`config.mk`:
```
export PLATFORM = ihp-sg13g2
export DESIGN_NAME = hazard_stall_unit
export DESIGN_NICKNAME = d
export VERILOG_FILES = /design/src/rtl/hazard_stall_unit.sv
export SDC_FILE = /design/constraint.sdc
export NUM_CORES = 1
export LEC_CHECK = 0
export BUFFER_PORTS_ARGS = -buffer_cell sg13g2_buf_1
export CAP_MARGIN = 20
export CORE_MARGIN = 20
export CORE_UTILIZATION = 57
export CTS_CLUSTER_SIZE = 4
export DETAILED_ROUTE_END_ITERATION = 16
export PLACE_DENSITY_LB_ADDON = 0.3
export SLEW_MARGIN = 5
export SYNTH_ARGS = -nofsm -noshare
export SYNTH_HDL_FRONTEND = slang
export SYNTH_SLANG_ARGS = --single-unit
```
`constraint.sdc`:
```
create_clock -name clk -period 2.1 [get_ports clk]
set_input_delay 0.105 -clock clk [delete_from_list [all_inputs] [get_ports clk]]
set_output_delay 0.105 -clock clk [all_outputs]
set_load 0.1 [all_outputs]
```
`src/rtl/hazard_stall_unit.sv`:
```
// Producer-side hazard control: load-use bubbles, data-memory wait freezes and
// taken-branch flushes, plus a saturating stall-cycle performance counter.
module hazard_stall_unit #(
  parameter int unsigned LOAD_STALL_CYCLES = 1,
  parameter int unsigned CNT_W             = 16
) (
  input  logic             clk,
  input  logic             rst,
  input  logic [4:0]       id_rs1,
  input  logic [4:0]       id_rs2,
  input  logic             id_uses_rs2,
  input  logic             id_ex_MemRead,
  input  logic [4:0]       id_ex_WriteReg,
  input  logic             ex_branch_taken,
  input  logic             dmem_req,
  input  logic             dmem_ready,
  input  logic             perf_clear,
  output logic             PCWrite,
  output logic             IF_ID_Write,
  output logic             id_ex_bubble,
  output logic             if_id_flush,
  output logic             ex_mem_hold,
  output logic [CNT_W-1:0] stall_count,
  output logic [1:0]       state
);

  typedef enum logic [1:0] {
    RUN        = 2'd0,
    LOAD_STALL = 2'd1,
    MEM_WAIT   = 2'd2
  } state_e;

  // LOAD_STALL counts down to zero, so it is loaded with two less than the
  // total bubble count: the RUN detection cycle is already the first bubble.
  localparam int unsigned LS_INIT_I = (LOAD_STALL_CYCLES > 1) ? LOAD_STALL_CYCLES - 2 : 0;
  localparam logic [2:0]  LS_INIT   = 3'(LS_INIT_I);
  localparam logic [CNT_W-1:0] CNT_MAX = '1;

  state_e           state_q, state_d;
  state_e           ret_q, ret_d;
  state_e           eff_state;
  logic [2:0]       cnt_q, cnt_d;
  logic [CNT_W-1:0] stall_count_q, stall_count_d;
  logic             load_use;
  logic             mem_busy;

  always_comb begin
    load_use = id_ex_MemRead && (id_ex_WriteReg != 5'd0) &&
               ((id_ex_WriteReg == id_rs1) ||
                (id_uses_rs2 && (id_ex_WriteReg == id_rs2)));
    mem_busy = dmem_req && !dmem_ready;

    // The release cycle out of MEM_WAIT behaves exactly like the return state.
    eff_state = state_q;
    if (state_q == MEM_WAIT && !mem_busy) eff_state = ret_q;

    // NOTE: every signal written here gets a default first, so no path can
    // leave one unassigned and infer a latch.
    PCWrite      = 1'b1;
    IF_ID_Write  = 1'b1;
    id_ex_bubble = 1'b0;
    if_id_flush  = 1'b0;
    ex_mem_hold  = 1'b0;
    state_d      = state_q;
    ret_d        = ret_q;
    cnt_d        = cnt_q;

    if (mem_busy) begin
      ex_mem_hold = 1'b1;
      PCWrite     = 1'b0;
      IF_ID_Write = 1'b0;
      if (state_q != MEM_WAIT) begin
        state_d = MEM_WAIT;
        ret_d   = state_q;
      end
    end else begin
      state_d = eff_state;
      case (eff_state)
        RUN: begin
          if (ex_branch_taken) begin
            if_id_flush  = 1'b1;
            id_ex_bubble = 1'b1;
          end else if (load_use) begin
            PCWrite      = 1'b0;
            IF_ID_Write  = 1'b0;
            id_ex_bubble = 1'b1;
            if (LOAD_STALL_CYCLES > 1) begin
              state_d = LOAD_STALL;
              cnt_d   = LS_INIT;
            end
          end
        end
        LOAD_STALL: begin
          PCWrite      = 1'b0;
          IF_ID_Write  = 1'b0;
          id_ex_bubble = 1'b1;
          if (cnt_q == 3'd0) state_d = RUN;
          else               cnt_d   = cnt_q - 3'd1;
        end
        default: state_d = RUN;
      endcase
    end

    if (rst) begin
      PCWrite      = 1'b1;
      IF_ID_Write  = 1'b1;
      id_ex_bubble = 1'b0;
      if_id_flush  = 1'b0;
      ex_mem_hold  = 1'b0;
    end

    stall_count_d = stall_count_q;
    if (perf_clear)                               stall_count_d = '0;
    else if (!PCWrite && stall_count_q != CNT_MAX) stall_count_d = stall_count_q + 1'b1;
  end

  // NOTE: state registers use non-blocking assignments so every flop samples
  // the pre-edge value of every other flop, independent of statement order.
  always_ff @(posedge clk) begin
    if (rst) begin
      state_q       <= RUN;
      ret_q         <= RUN;
      cnt_q         <= 3'd0;
      stall_count_q <= '0;
    end else begin
      state_q       <= state_d;
      ret_q         <= ret_d;
      cnt_q         <= cnt_d;
      stall_count_q <= stall_count_d;
    end
  end

  assign stall_count = stall_count_q;
  assign state       = state_q;

endmodule

```
# Word-level counts from Yosys, hierarchy flattened
# Index checks and enable logic that the tools add are counted.
[classes]
add_sub_neg = 2
eq_ne = 7
muxes = 21
bitwise = 2
n_reduce_logical = 16
[op_table]
columns = ["cell", "count"]
rows = [
  ["16-bit by 1-bit adder with 16-bit output (second input constant)", 1],
  ["16-bit != test (second input constant)", 1],
  ["1-bit two-way mux", 14],
  ["5-bit == test", 2],
  ["2-bit two-way mux", 4],
  ["1-bit logical AND", 6],
  ["5-bit nonzero test", 1],
  ["1-bit case mux with 2 select lines", 2],
  ["2-bit case mux with 2 select lines", 1],
  ["1-bit logical NOT", 3],
  ["3-bit logical NOT", 1],
  ["3-bit AND reduction", 1],
  ["3-bit by 1-bit subtractor with 3-bit output (second input constant)", 1],
  ["2-bit by 1-bit == test with 1-bit output (second input constant)", 1],
  ["2-bit == test (second input constant)", 1],
  ["2-bit logical NOT", 1],
  ["2-bit by 1-bit != test with 1-bit output (second input constant)", 1],
  ["2-bit != test (second input constant)", 1],
  ["1-bit NOT", 2],
  ["2-bit AND reduction", 1],
  ["2-bit OR reduction", 1],
  ["1-bit logical OR", 1],
]
[word_totals]
reg_bits = 23
out_inout_bits = 23
wordCells = 52

# Logic depth before layout (Yosys ltp)
# Gate-level depths: netlist of run 1.
[depth]
depth_word = 11
mapped_depth = 8

# Least setup slack after synthesis of run 1
# No wires, ideal clock.
[synth_path]
path_kind = "register to output"
start = "register state_q[1], in the netlist state[1]"
end = "output id_ex_bubble"
arrival_ps = 2089
required_time_ps = 1995
slack_ps = -94
path_stages_with_launch = 6
n_path_buf = 0
path_cell_list = "dfrbpq_1 -> nand2_1 -> nor2_1 -> nor2_1 -> and3_1 -> nor4_1"
[synth_via]
elab_chain_cells = 7
word_cells_on_any_way = 8
cone_classes = "eq/ne (2); mux (4); reduce/logical (2)"
[synth_lines]
columns = ["element", "line", "text"]
rows = [
  ["start, declared", "39", "state_e state_q, state_d;"],
  ["start signal, assigned", "126", "state_q <= state_d;"],
  ["2-bit == test", "55", "if (state_q == MEM_WAIT && !mem_busy) eff_state = ret_q;"],
  ["1-bit logical AND", "55", ""],
  ["2-bit two-way mux *", "55", ""],
  ["2-bit by 1-bit == test with 1-bit output / 2-bit logical NOT (equally long branches)", "78", "case (eff_state)"],
  ["1-bit case mux with 2 select lines *", "78", ""],
  ["1-bit two-way mux *", "68", "if (mem_busy) begin"],
  ["1-bit two-way mux *", "104", "if (rst) begin"],
  ["end, declared", "20", "output logic id_ex_bubble,"],
]
# Every way passes the cells marked *; elsewhere a longest branch is shown, timed or not.

# Worst setup path in the final report of run 1
[layout_path]
start = "register state_q[0], in the netlist state[0]"
end = "output IF_ID_Write"
[layout_via]
elab_chain_cells = 7
word_cells_on_any_way = 8
cone_classes = "eq/ne (2); mux (4); reduce/logical (2)"
[layout_lines]
columns = ["element", "line", "text"]
rows = [
  ["2-bit == test", "55", ""],
  ["1-bit logical AND", "55", ""],
  ["2-bit two-way mux *", "55", ""],
  ["2-bit by 1-bit == test with 1-bit output / 2-bit logical NOT (equally long branches)", "78", ""],
  ["1-bit case mux with 2 select lines *", "78", ""],
  ["1-bit two-way mux *", "68", ""],
  ["1-bit two-way mux *", "104", ""],
  ["end, declared", "19", "output logic IF_ID_Write,"],
]
# Marked as above.

==> results of run 1 <==
[state kept, by name, summed over array words and instances, names as in the netlist]
register     cells
cnt_q            3
ret_q            2
stall_count     16
state            2
[final timing paths]
check,end,slack [ns]
max,IF_ID_Write,0.44
max reg2reg,stall_count[3],0.51
min reg2reg,cnt_q[2],0.28
min,ret_q[1],0.13
[logic make-up (layout without fill, tap and decap cells)]
group                     count (synthesis)  count (layout)
xor gates and xnor gates                 12              12
AOI/OAI and AO/OA                        37              37
buffers and inverters                    26              75
DFF                                      23              23
other                                     1              23
and+or+nand+nor                          78              78
[cells in the final DEF, fill, tap and decap left out, types with 5 or more instances in the layout]
master    netlist  layout
inv_1          16      17
a21oi_2        10      10
nor3_1         11      11
xor2_1         10      10
buf_1           2      53
tiehi           1      23
dfrbpq_1       23      23
nand3_1        17      17
nor4_1          8       7
buf_2           2       5
a21oi_1         8       8
nor2_1         15      15
a21o_1         14      14
[routing by layer]
layer / wire length [microns] / up-vias / share of wire [%]
Metal3: 2190 / 6 / 43
Metal1: - / 749 / -
Metal2: 2880 / 582 / 56
Metal4: 46 / 0 / 0.90
Metal5: 0 / - / 0
[stage by stage]
stage / cell area [sq um] / cells
global route: 3180 / 248
finish: 3180 / 248
CTS: 3180 / 248
detailed placement: 3130 / 242
global placement: 3130 / 242
floorplan: 2870 / 199
[critical path: stages (launching register included)]
cell and delay [ns]:
dfrbpq_1 0.23, or2_1 0.14, o21ai_1 0.09, nand4_1 0.12
o21ai_1 0.30, nand2b_1 0.15, buf_1 0.32
[where the power goes]
group          switching, W  internal [W]
sequential       0.00000113      0.000589
combinational     0.0000547     0.0000230
clock             0.0000879     0.0000491
total              0.000144      0.000661
[cell type report]
class	count	area (sq um)
Clock inverter	1	5.44
Timing Repair Buffer	53	385
Tie cell	23	167
Multi-Input combinational cell	127	1360
Sequential cell	23	1130
Clock buffer	5	45.4
Fill cell	221	1230
Inverter	16	87.1
==> metrics.md, run 1 <==
| Metric | Value |
|---|---|
| Max clock buf depth | 2 |
| DRC violations left | 0 |
| Leak | 87.0 nW |
| Metal4 usage | 0% |
| Final GP Congestion | 0.591 |
| Syn avg cell area | 15.3 sq um |
| Hold Crit Class | in -> reg |
| DR WL/cell | 20.6 microns |
| Gates resized, CTS repair | 0 |
| 1st-pass router iterations | 4 |
| Post-CTS Setup Bufs | 0 |
| Vias in the first global route | 1388 |
| Final Skew | 0.0111 ns |
| First-pass GRT wire length | 8.50 mm |
| Final wirelength | 5.12 mm |
| Critical path start-end classification | reg -> out |
| Synth cell types | 31 |
| GR Layer Usage Metal2 | 17.0% |
| Post-synthesis sequential area ratio | 41.7% |
| Initial Util | 61.3% |
| Root buffer cell | buf_2 |
| Final worst-path cycle share | 79.2% |
| Die boundary width | 109 microns |
| Max_cap viols | 0 |
| Post-DR vias/cell | 5.39 |
| Xor and xnor area share after synthesis | 6.45% |
| R2r startpoint | state[0] |
| Reg2Reg Depth | 8 |
| Crit path capture type | primary output |
| Row count | 17 |
| Global Route Usage Sum | 6.33% |
| Total Negative Setup Slacks | 0 ns |
| Top-count cell post-synth | dfrbpq_1 |
| Hold Slack | 0.133 ns |
| Slew @ Worst Pin | 0.433 ns |
| Status | finished clean |
| Layout cell share with drive strength beyond 1 | 8.06% |
| Antenna cells | 0 |
| CTS Buf Count | 5 |
| Busiest grt layer | Metal2 |
| Top post-synthesis cells by count | dfrbpq_1, nand3_1, inv_1 |
| Vias | 1337 |
| WHS Path Cells | 2 |
| CP Max Fanout | 7 |
| Tmin final | 1.66 ns |
| Slew margin rel. | 82.7% |
| Area contributors post-synth | dfrbpq_1, a21o_1, nand3_1 |
| Synthesized instance count | 177 |
| Primary FF master, synth | dfrbpq_1 |
| Clk slew on worst S/H paths | 0.07 ns |
| CP Launch Point | state[0] |
| Post-synth top area share | 41.7% |
| CTS sink cnt | 23 |
| Worst hold start | rst |
| #FFs+latches synth | 23 |
| Final core occ | 72.1% |
| Final worst setup slack | 0.436 ns |
| Fin nets | 272 |
| Largest net degree at the start of global routing | 9 |
| Initial antenna violation count | 0 |
| Chip height | 109 microns |
| Final Hold Viols | 0 |
| RSZ-0062 raised after global routing | false |
| Area leader, netlist | dfrbpq_1 |
| Largest family of logic cells by synthesized area | simple AND/OR/NAND/NOR gates |
| Clock Latency Late Sink | 0.20 ns |
| IO Port Bufs | 45 |
| DP HPWL | 4.30 mm |
| PwrDens | 253 mW/mm^2 |
| Pins over their slew limit | 0 |
| Metal3 Resource Use GR | 9.32% |
| Iteration-0 DRC Markers | 58 |
| Area delta synth->final | 17.7% |
| Die area | 0.0118 sq mm |
| Endpoints failing setup | 0 |
| Critical Path RT | 2.00 ns |
| Post-DRT Antenna Nets | 0 |
| Tapcell count | 0 |
| Compound-Gate Fraction of Synth Area | 16.4% |
| Gr ovfl total | 0 |
| Fmax | 601 MHz |
| Placement Setup Slack | 0.506 ns |
| YS warnings | 1 |
| Simple-Gate Fraction of Synth Area | 27.2% |
| Netlist Area Pre-Place | 0.00270 sq mm |
| Top-level port count | 46 |
| Startpoint Class | flop |
| H-Tree Depth | 2 |
| Mux cell area share after synthesis | 0% |
| Pins over their fanout limit | 0 |
| VDD IR max | 2.86 mV |
| Worst EP arrival | 1.56 ns |
| Core Region | 0.00441 sq mm |
| Overall Power | 0.000805 W |
| CTS tree | built |
| CTS Hold Buffers Added | 0 |
Note: power is estimated with default switching activity, not from simulation.
==> inputs of run 2 (changes only) <==
ABC_AREA = 1   (was unset)
CORE_UTILIZATION = 48   (was 57)
clock period = 1.39 ns   (was 2.1 ns; I/O delays follow)
==> run 2 against run 1 <==
Compared with the run above: the flow now finishes with violations (setup timing); critical path type is now reg -> reg; cell count is 22% higher; via count is 12% higher; register-to-register slack worse by 0.74 ns.
==> metrics.md, run 2 <==
| Metric | Value |
|---|---|
| Synthesized instance count | 193 |
| Filler cells | 261 |
| DP HPWL | 4.41 mm |
| DRC violations left | 0 |
| Root buffer cell | buf_4 |
| Max clock buf depth | 2 |
| DR WL/cell | 19.4 microns |
| Slew margin rel. | 83.0% |
| YS warnings | 1 |
| IO Port Bufs | 45 |
| Die boundary width | 114 microns |
| Antenna cells | 0 |
| Row count | 18 |
| Final Skew | 0.00457 ns |
| Top-count cell post-synth | nand2_1 |
| VDD IR max | 3.64 mV |
| Startpoint Class | flop |
| First-pass GRT wire length | 8.85 mm |
| H-Tree Depth | 2 |
| Most used cell, CP | nor3_2 |
| Overall Power | 0.00134 W |
| Vias | 1491 |
| WL Metal4 | 162 microns |
| CTS tree | built |
| Worst path cell trace | inv_4, nor3_2, nand4_1, nor3_2, nand4_1, nor3_2, nand3_1, buf_4, buf_1, buf_2, nand3_1, a21oi_2 |
| Fin nets | 325 |
| Initial Util | 52.9% |
| Worst EP arrival | 1.69 ns |
| Tapcell count | 0 |
| Crit path capture type | flop |
| Final core occ | 72.0% |
| Violated checks | setup timing |
| Post-DRT Antenna Nets | 0 |
| Tmin final | 1.62 ns |
| Layout cell share with drive strength beyond 1 | 18.5% |
| PwrDens | 371 mW/mm^2 |
| Core Region | 0.00503 sq mm |
| Post-synth top area share | 42.4% |
| Initial antenna violation count | 0 |
| Chip height | 114 microns |
| Status | finished with violations |
| Placement Setup Slack | -0.0698 ns |
| Top post-synthesis cells by count | nand2_1, dfrbpq_1, inv_1 |
| Hold Crit Class | in -> reg |
| Final wirelength | 5.88 mm |
| Iteration-0 DRC Markers | 81 |
| Post-DR vias/cell | 4.92 |
| R2r setup slk | -0.23 ns |
| Die area | 0.0131 sq mm |
| Syn avg cell area | 13.8 sq um |
| RSZ-0062 raised after global routing | true |
| Largest net degree at the start of global routing | 9 |
| Netlist Area Pre-Place | 0.00266 sq mm |
| Fmax | 616 MHz |
| Global Route Usage Sum | 6.27% |
| Max FFs per register | 16 |
| Slew @ Worst Pin | 0.426 ns |
| CTS sink cnt | 23 |
| Leak | 104 nW |
| CTS Buf Count | 5 |
| Final worst-path cycle share | 117% |
| Metal2 wire length | 3.47 mm |
| Final Hold Viols | 0 |
| Max_cap viols | 0 |
| Clock Latency Late Sink | 0.19 ns |
| Metal3 wire length | 2.25 mm |
| Endpoints failing setup | 16 |
| Pins over their fanout limit | 0 |
| Primary FF master, synth | dfrbpq_1 |
| Area leader, netlist | dfrbpq_1 |
| CP peak stage delay | 0.21 ns |
| Clk slew on worst S/H paths | 0.04 ns |
| Most common cell after layout, fill and taps aside | buf_1 |
| Top-level port count | 46 |
| Total Negative Setup Slacks | -2.91 ns |
| Critical Path RT | 1.46 ns |
| Gr ovfl total | 0 |
| Post-synthesis sequential area ratio | 42.4% |
| Vias in the first global route | 1471 |
| Top sig layer | Metal4 |
| Area delta synth->final | 36.2% |
| CP Max Fanout | 4 |
| Final GP Congestion | 0.485 |
| Synth cell types | 29 |
| Critical path start-end classification | reg -> reg |
| 1st-pass router iterations | 4 |
| Most frequent cells in the layout | buf_1, nand2_1, tiehi |
| Final worst setup slack | -0.233 ns |
| Pins over their slew limit | 0 |
| Slowest stage cell, crit path | nand4_1 |
| Area contributors post-synth | dfrbpq_1, nand2_1, a21oi_1 |
| #FFs+latches synth | 23 |
run 2: kinds of logic after synthesis:
logic type             Yosys count  share of synthesized area, %
AO/OA/AOI/OAI                   29                          10.3
flip-flops                      23                          42.4
XOR/XNOR                        10                          5.46
other                            1                         0.273
buffers and inverters           30                          9.41
AND/OR/NAND/NOR                100                          32.2
run 2: final cells by class:
class                   count  area, sq um  area share, %
clock inverters             1         5.44          0.150
clock buffers               7         87.1           2.40
repair buffers             85          715           19.7
inverters                  25          154           4.26
tie cells                  23          167           4.61
multi-input cells         139         1350           37.3
flip-flops and latches     23         1140           31.5
run 2: critical path, delay by kind of cell, from the launching register on:
kind                   cells  cell delay (ns)
AND/OR/NAND/NOR            7             0.92
AO/OA/AOI/OAI              1             0.06
flip-flops                 1             0.20
buffers and inverters      4             0.32
run 2: path summary, 6_finish.rpt:
check                      start         endpoint  cells after the start
setup / recovery  stall_count[2]  stall_count[13]                     12
hold / removal        perf_clear   stall_count[3]                      4
setup reg to reg  stall_count[2]  stall_count[13]                     12
hold reg to reg         cnt_q[2]         cnt_q[2]                      1
run 2: stage by stage:
stage / hold WS, ns / instances / cell area [sq um]
6_report: 0.113 / 303 / 3620
5_1_grt: 0.119 / 303 / 3620
4_1_cts: 0.106 / 302 / 3520
3_5_place_dp: 0.278 / 275 / 3270
3_3_place_gp: 0.277 / 275 / 3270
2_1_floorplan: 0.122 / 215 / 2870
run 2: layer usage:
layer | vias up | GRT usage (%)
Metal1 | 839 | -
Metal2 | 619 | 17.4
Metal3 | 33 | 8.77
Metal4 | 0 | 0
Metal5 | - | 0
run 2: power by group:
| part | switching (W) | total [W] | internal, W |
|---|---|---|---|
| Combinational | 0.0000965 | 0.000141 | 0.0000442 |
| Clock | 0.000149 | 0.000300 | 0.000151 |
| Sequential | 0.00000242 | 0.000903 | 0.000901 |
run 2: repair_timing:
action                     CTS  global route
gates resized for setup      8            17
pin swaps                    3             9
setup buffers               19             6
hold buffers                 0             0
gates cloned                 0             0
setup endpoints to repair   14            18
==> inputs of run 3 (changes only) <==
==> constraint.sdc (replaced) <==
create_clock -name clk -period 1.39 [get_ports clk]
set_input_delay 0.417 -clock clk [delete_from_list [all_inputs] [get_ports clk]]
set_output_delay 0.417 -clock clk [all_outputs]
set_load 0.1 [all_outputs]
==> run 3 against run 2 <==
Compared with the run above: critical path depth decreased by 2; via count increased by 11%; clock power about the same; critical endpoint is now IF_ID_Write; largest power group unchanged; final area increased by 12%; sequential cell count unchanged; the flow still finishes with violations (setup timing); register-to-register slack about the same; clock skew increased by 0.0016 ns; largest cell class unchanged; clock-buffer cell count unchanged; hold slack improved by 0.17 ns; sequential share of layout area decreased by 3.5 points; critical path type is now in -> out.
==> metrics.md, run 3 (same netlist as run 2, synthesis figures left out) <==
| Metric | Value |
|---|---|
| Status | finished with violations |
| Violated checks | setup timing |
| First-pass GRT wire length | 10.1 mm |
| Max FFs per register | 16 |
| RSZ-0062 raised after global routing | true |
| Die area | 0.0131 sq mm |
| Worst EP arrival | 1.29 ns |
| VDD IR max | 3.10 mV |
| Vias | 1662 |
| Area delta synth->final | 53.2% |
| Most frequent cells in the layout | buf_1, nand2_1, buf_2 |
| Placed cell area | 0.00357 sq mm |
| Final Skew | 0.00614 ns |
| CTS sink cnt | 23 |
| Placement Setup Slack | -0.374 ns |
| Register area | 0.00114 sq mm |
| PwrDens | 343 mW/mm^2 |
| Global Route Usage Sum | 7.01% |
| Core Region | 0.00503 sq mm |
| H-Tree Depth | 2 |
| Die boundary width | 114 microns |
| Fin nets | 345 |
| Critical path start-end classification | in -> out |
| Tapcell count | 0 |
| 1st-pass router iterations | 4 |
| DR WL/cell | 21.5 microns |
| Tmin final | 1.71 ns |
| Final worst-path cycle share | 123% |
| Filler cells | 209 |
| Startpoint Class | input pin |
| Final wirelength | 6.94 mm |
| Final Hold Viols | 0 |
| Pins over their fanout limit | 0 |
| CP Max Fanout | 4 |
| Max_cap viols | 0 |
| Gr ovfl total | 0 |
| Overall Power | 0.00140 W |
| Pins over their slew limit | 0 |
| Slew @ Worst Pin | 0.229 ns |
| Design Area, Final | 0.00408 sq mm |
| Max clock buf depth | 2 |
| Top-level port count | 46 |
| CTS tree | built |
| Largest net degree at the start of global routing | 9 |
| Critical Path RT | 0.97 ns |
| Layout cell share with drive strength beyond 1 | 30.7% |
| Slew margin rel. | 90.9% |
| Most common cell after layout, fill and taps aside | buf_1 |
| Root buffer cell | buf_4 |
| DP HPWL | 5.01 mm |
| Fmax | 585 MHz |
| Clock Latency Late Sink | 0.19 ns |
| Row count | 18 |
| Crit path capture type | primary output |
| Total Negative Setup Slacks | -4.18 ns |
| Initial Util | 52.9% |
| Hold Crit Class | reg -> reg |
| Leak | 89.3 nW |
| Initial antenna violation count | 0 |
| Final worst setup slack | -0.318 ns |
| CTS Buf Count | 5 |
| Post-DRT Antenna Nets | 0 |
| Clk slew on worst S/H paths | 0.04 ns |
| CTS Hold Buffers Added | 0 |
| IO Port Bufs | 45 |
| Multi-input logic area | 0.00140 sq mm |
| DRC violations left | 0 |
| Final GP Congestion | 0.487 |
| Antenna cells | 0 |
| Endpoints failing setup | 21 |
| Chip height | 114 microns |
| Vias in the first global route | 1646 |
| Iteration-0 DRC Markers | 90 |
| Post-DR vias/cell | 5.15 |
run 3: critical path: stages:
cell	delay (ns)
buf_8	0.05
inv_4	0.03
buf_1	0.06
a22oi_1	0.10
nand4_1	0.13
nand2_1	0.07
nand3_1	0.12
a21oi_2	0.15
inv_8	0.06
buf_16	0.09
run 3: through the flow:
step / cells / hold slack [ns] / utilization, %
detailed placement: 300 / 0.280 / 71.0
CTS: 320 / 0.291 / 77.2
global placement: 300 / 0.281 / 71.0
finish: 323 / 0.287 / 81.0
global route: 323 / 0.308 / 81.0
floorplan: 215 / 0.264 / -
run 3: routing by layer:
layer | GRT usage (%) | wire, microns
Metal4 | 0 | 246
Metal3 | 10.1 | 2550
Metal5 | 0 | 3
Metal2 | 19.1 | 4140
run 3: path summary, 6_finish.rpt:
path | depth (start not counted) | end | from | slack (ns)
max | 10 | IF_ID_Write | id_ex_WriteReg[4] | -0.32
min | 1 | cnt_q[2] | cnt_q[2] | 0.29
max reg2reg | 11 | stall_count[12] | stall_count[0] | -0.22
min reg2reg | 1 | cnt_q[2] | cnt_q[2] | 0.29
run 3: power by group:
part	switching, W	total [W]	internal [W]
clock network	0.000146	0.000297	0.000151
registers	0.00000217	0.000903	0.000901
logic	0.000115	0.000196	0.0000808
run 3: timing repair:
item                       CTS  global route
gates resized for setup     22            28
setup buffers               13             3
setup endpoints to repair   21            21
pin swaps                   15            10
run 3: cell type report:
cell class / instances / area share (%)
Multi-Input combinational cell: 139 / 34.4
Sequential cell: 23 / 28.0
Inverter: 25 / 4.32
Timing Repair Buffer: 105 / 26.8
Clock inverter: 1 / 0.134
Tie cell: 23 / 4.10
Clock buffer: 7 / 2.14
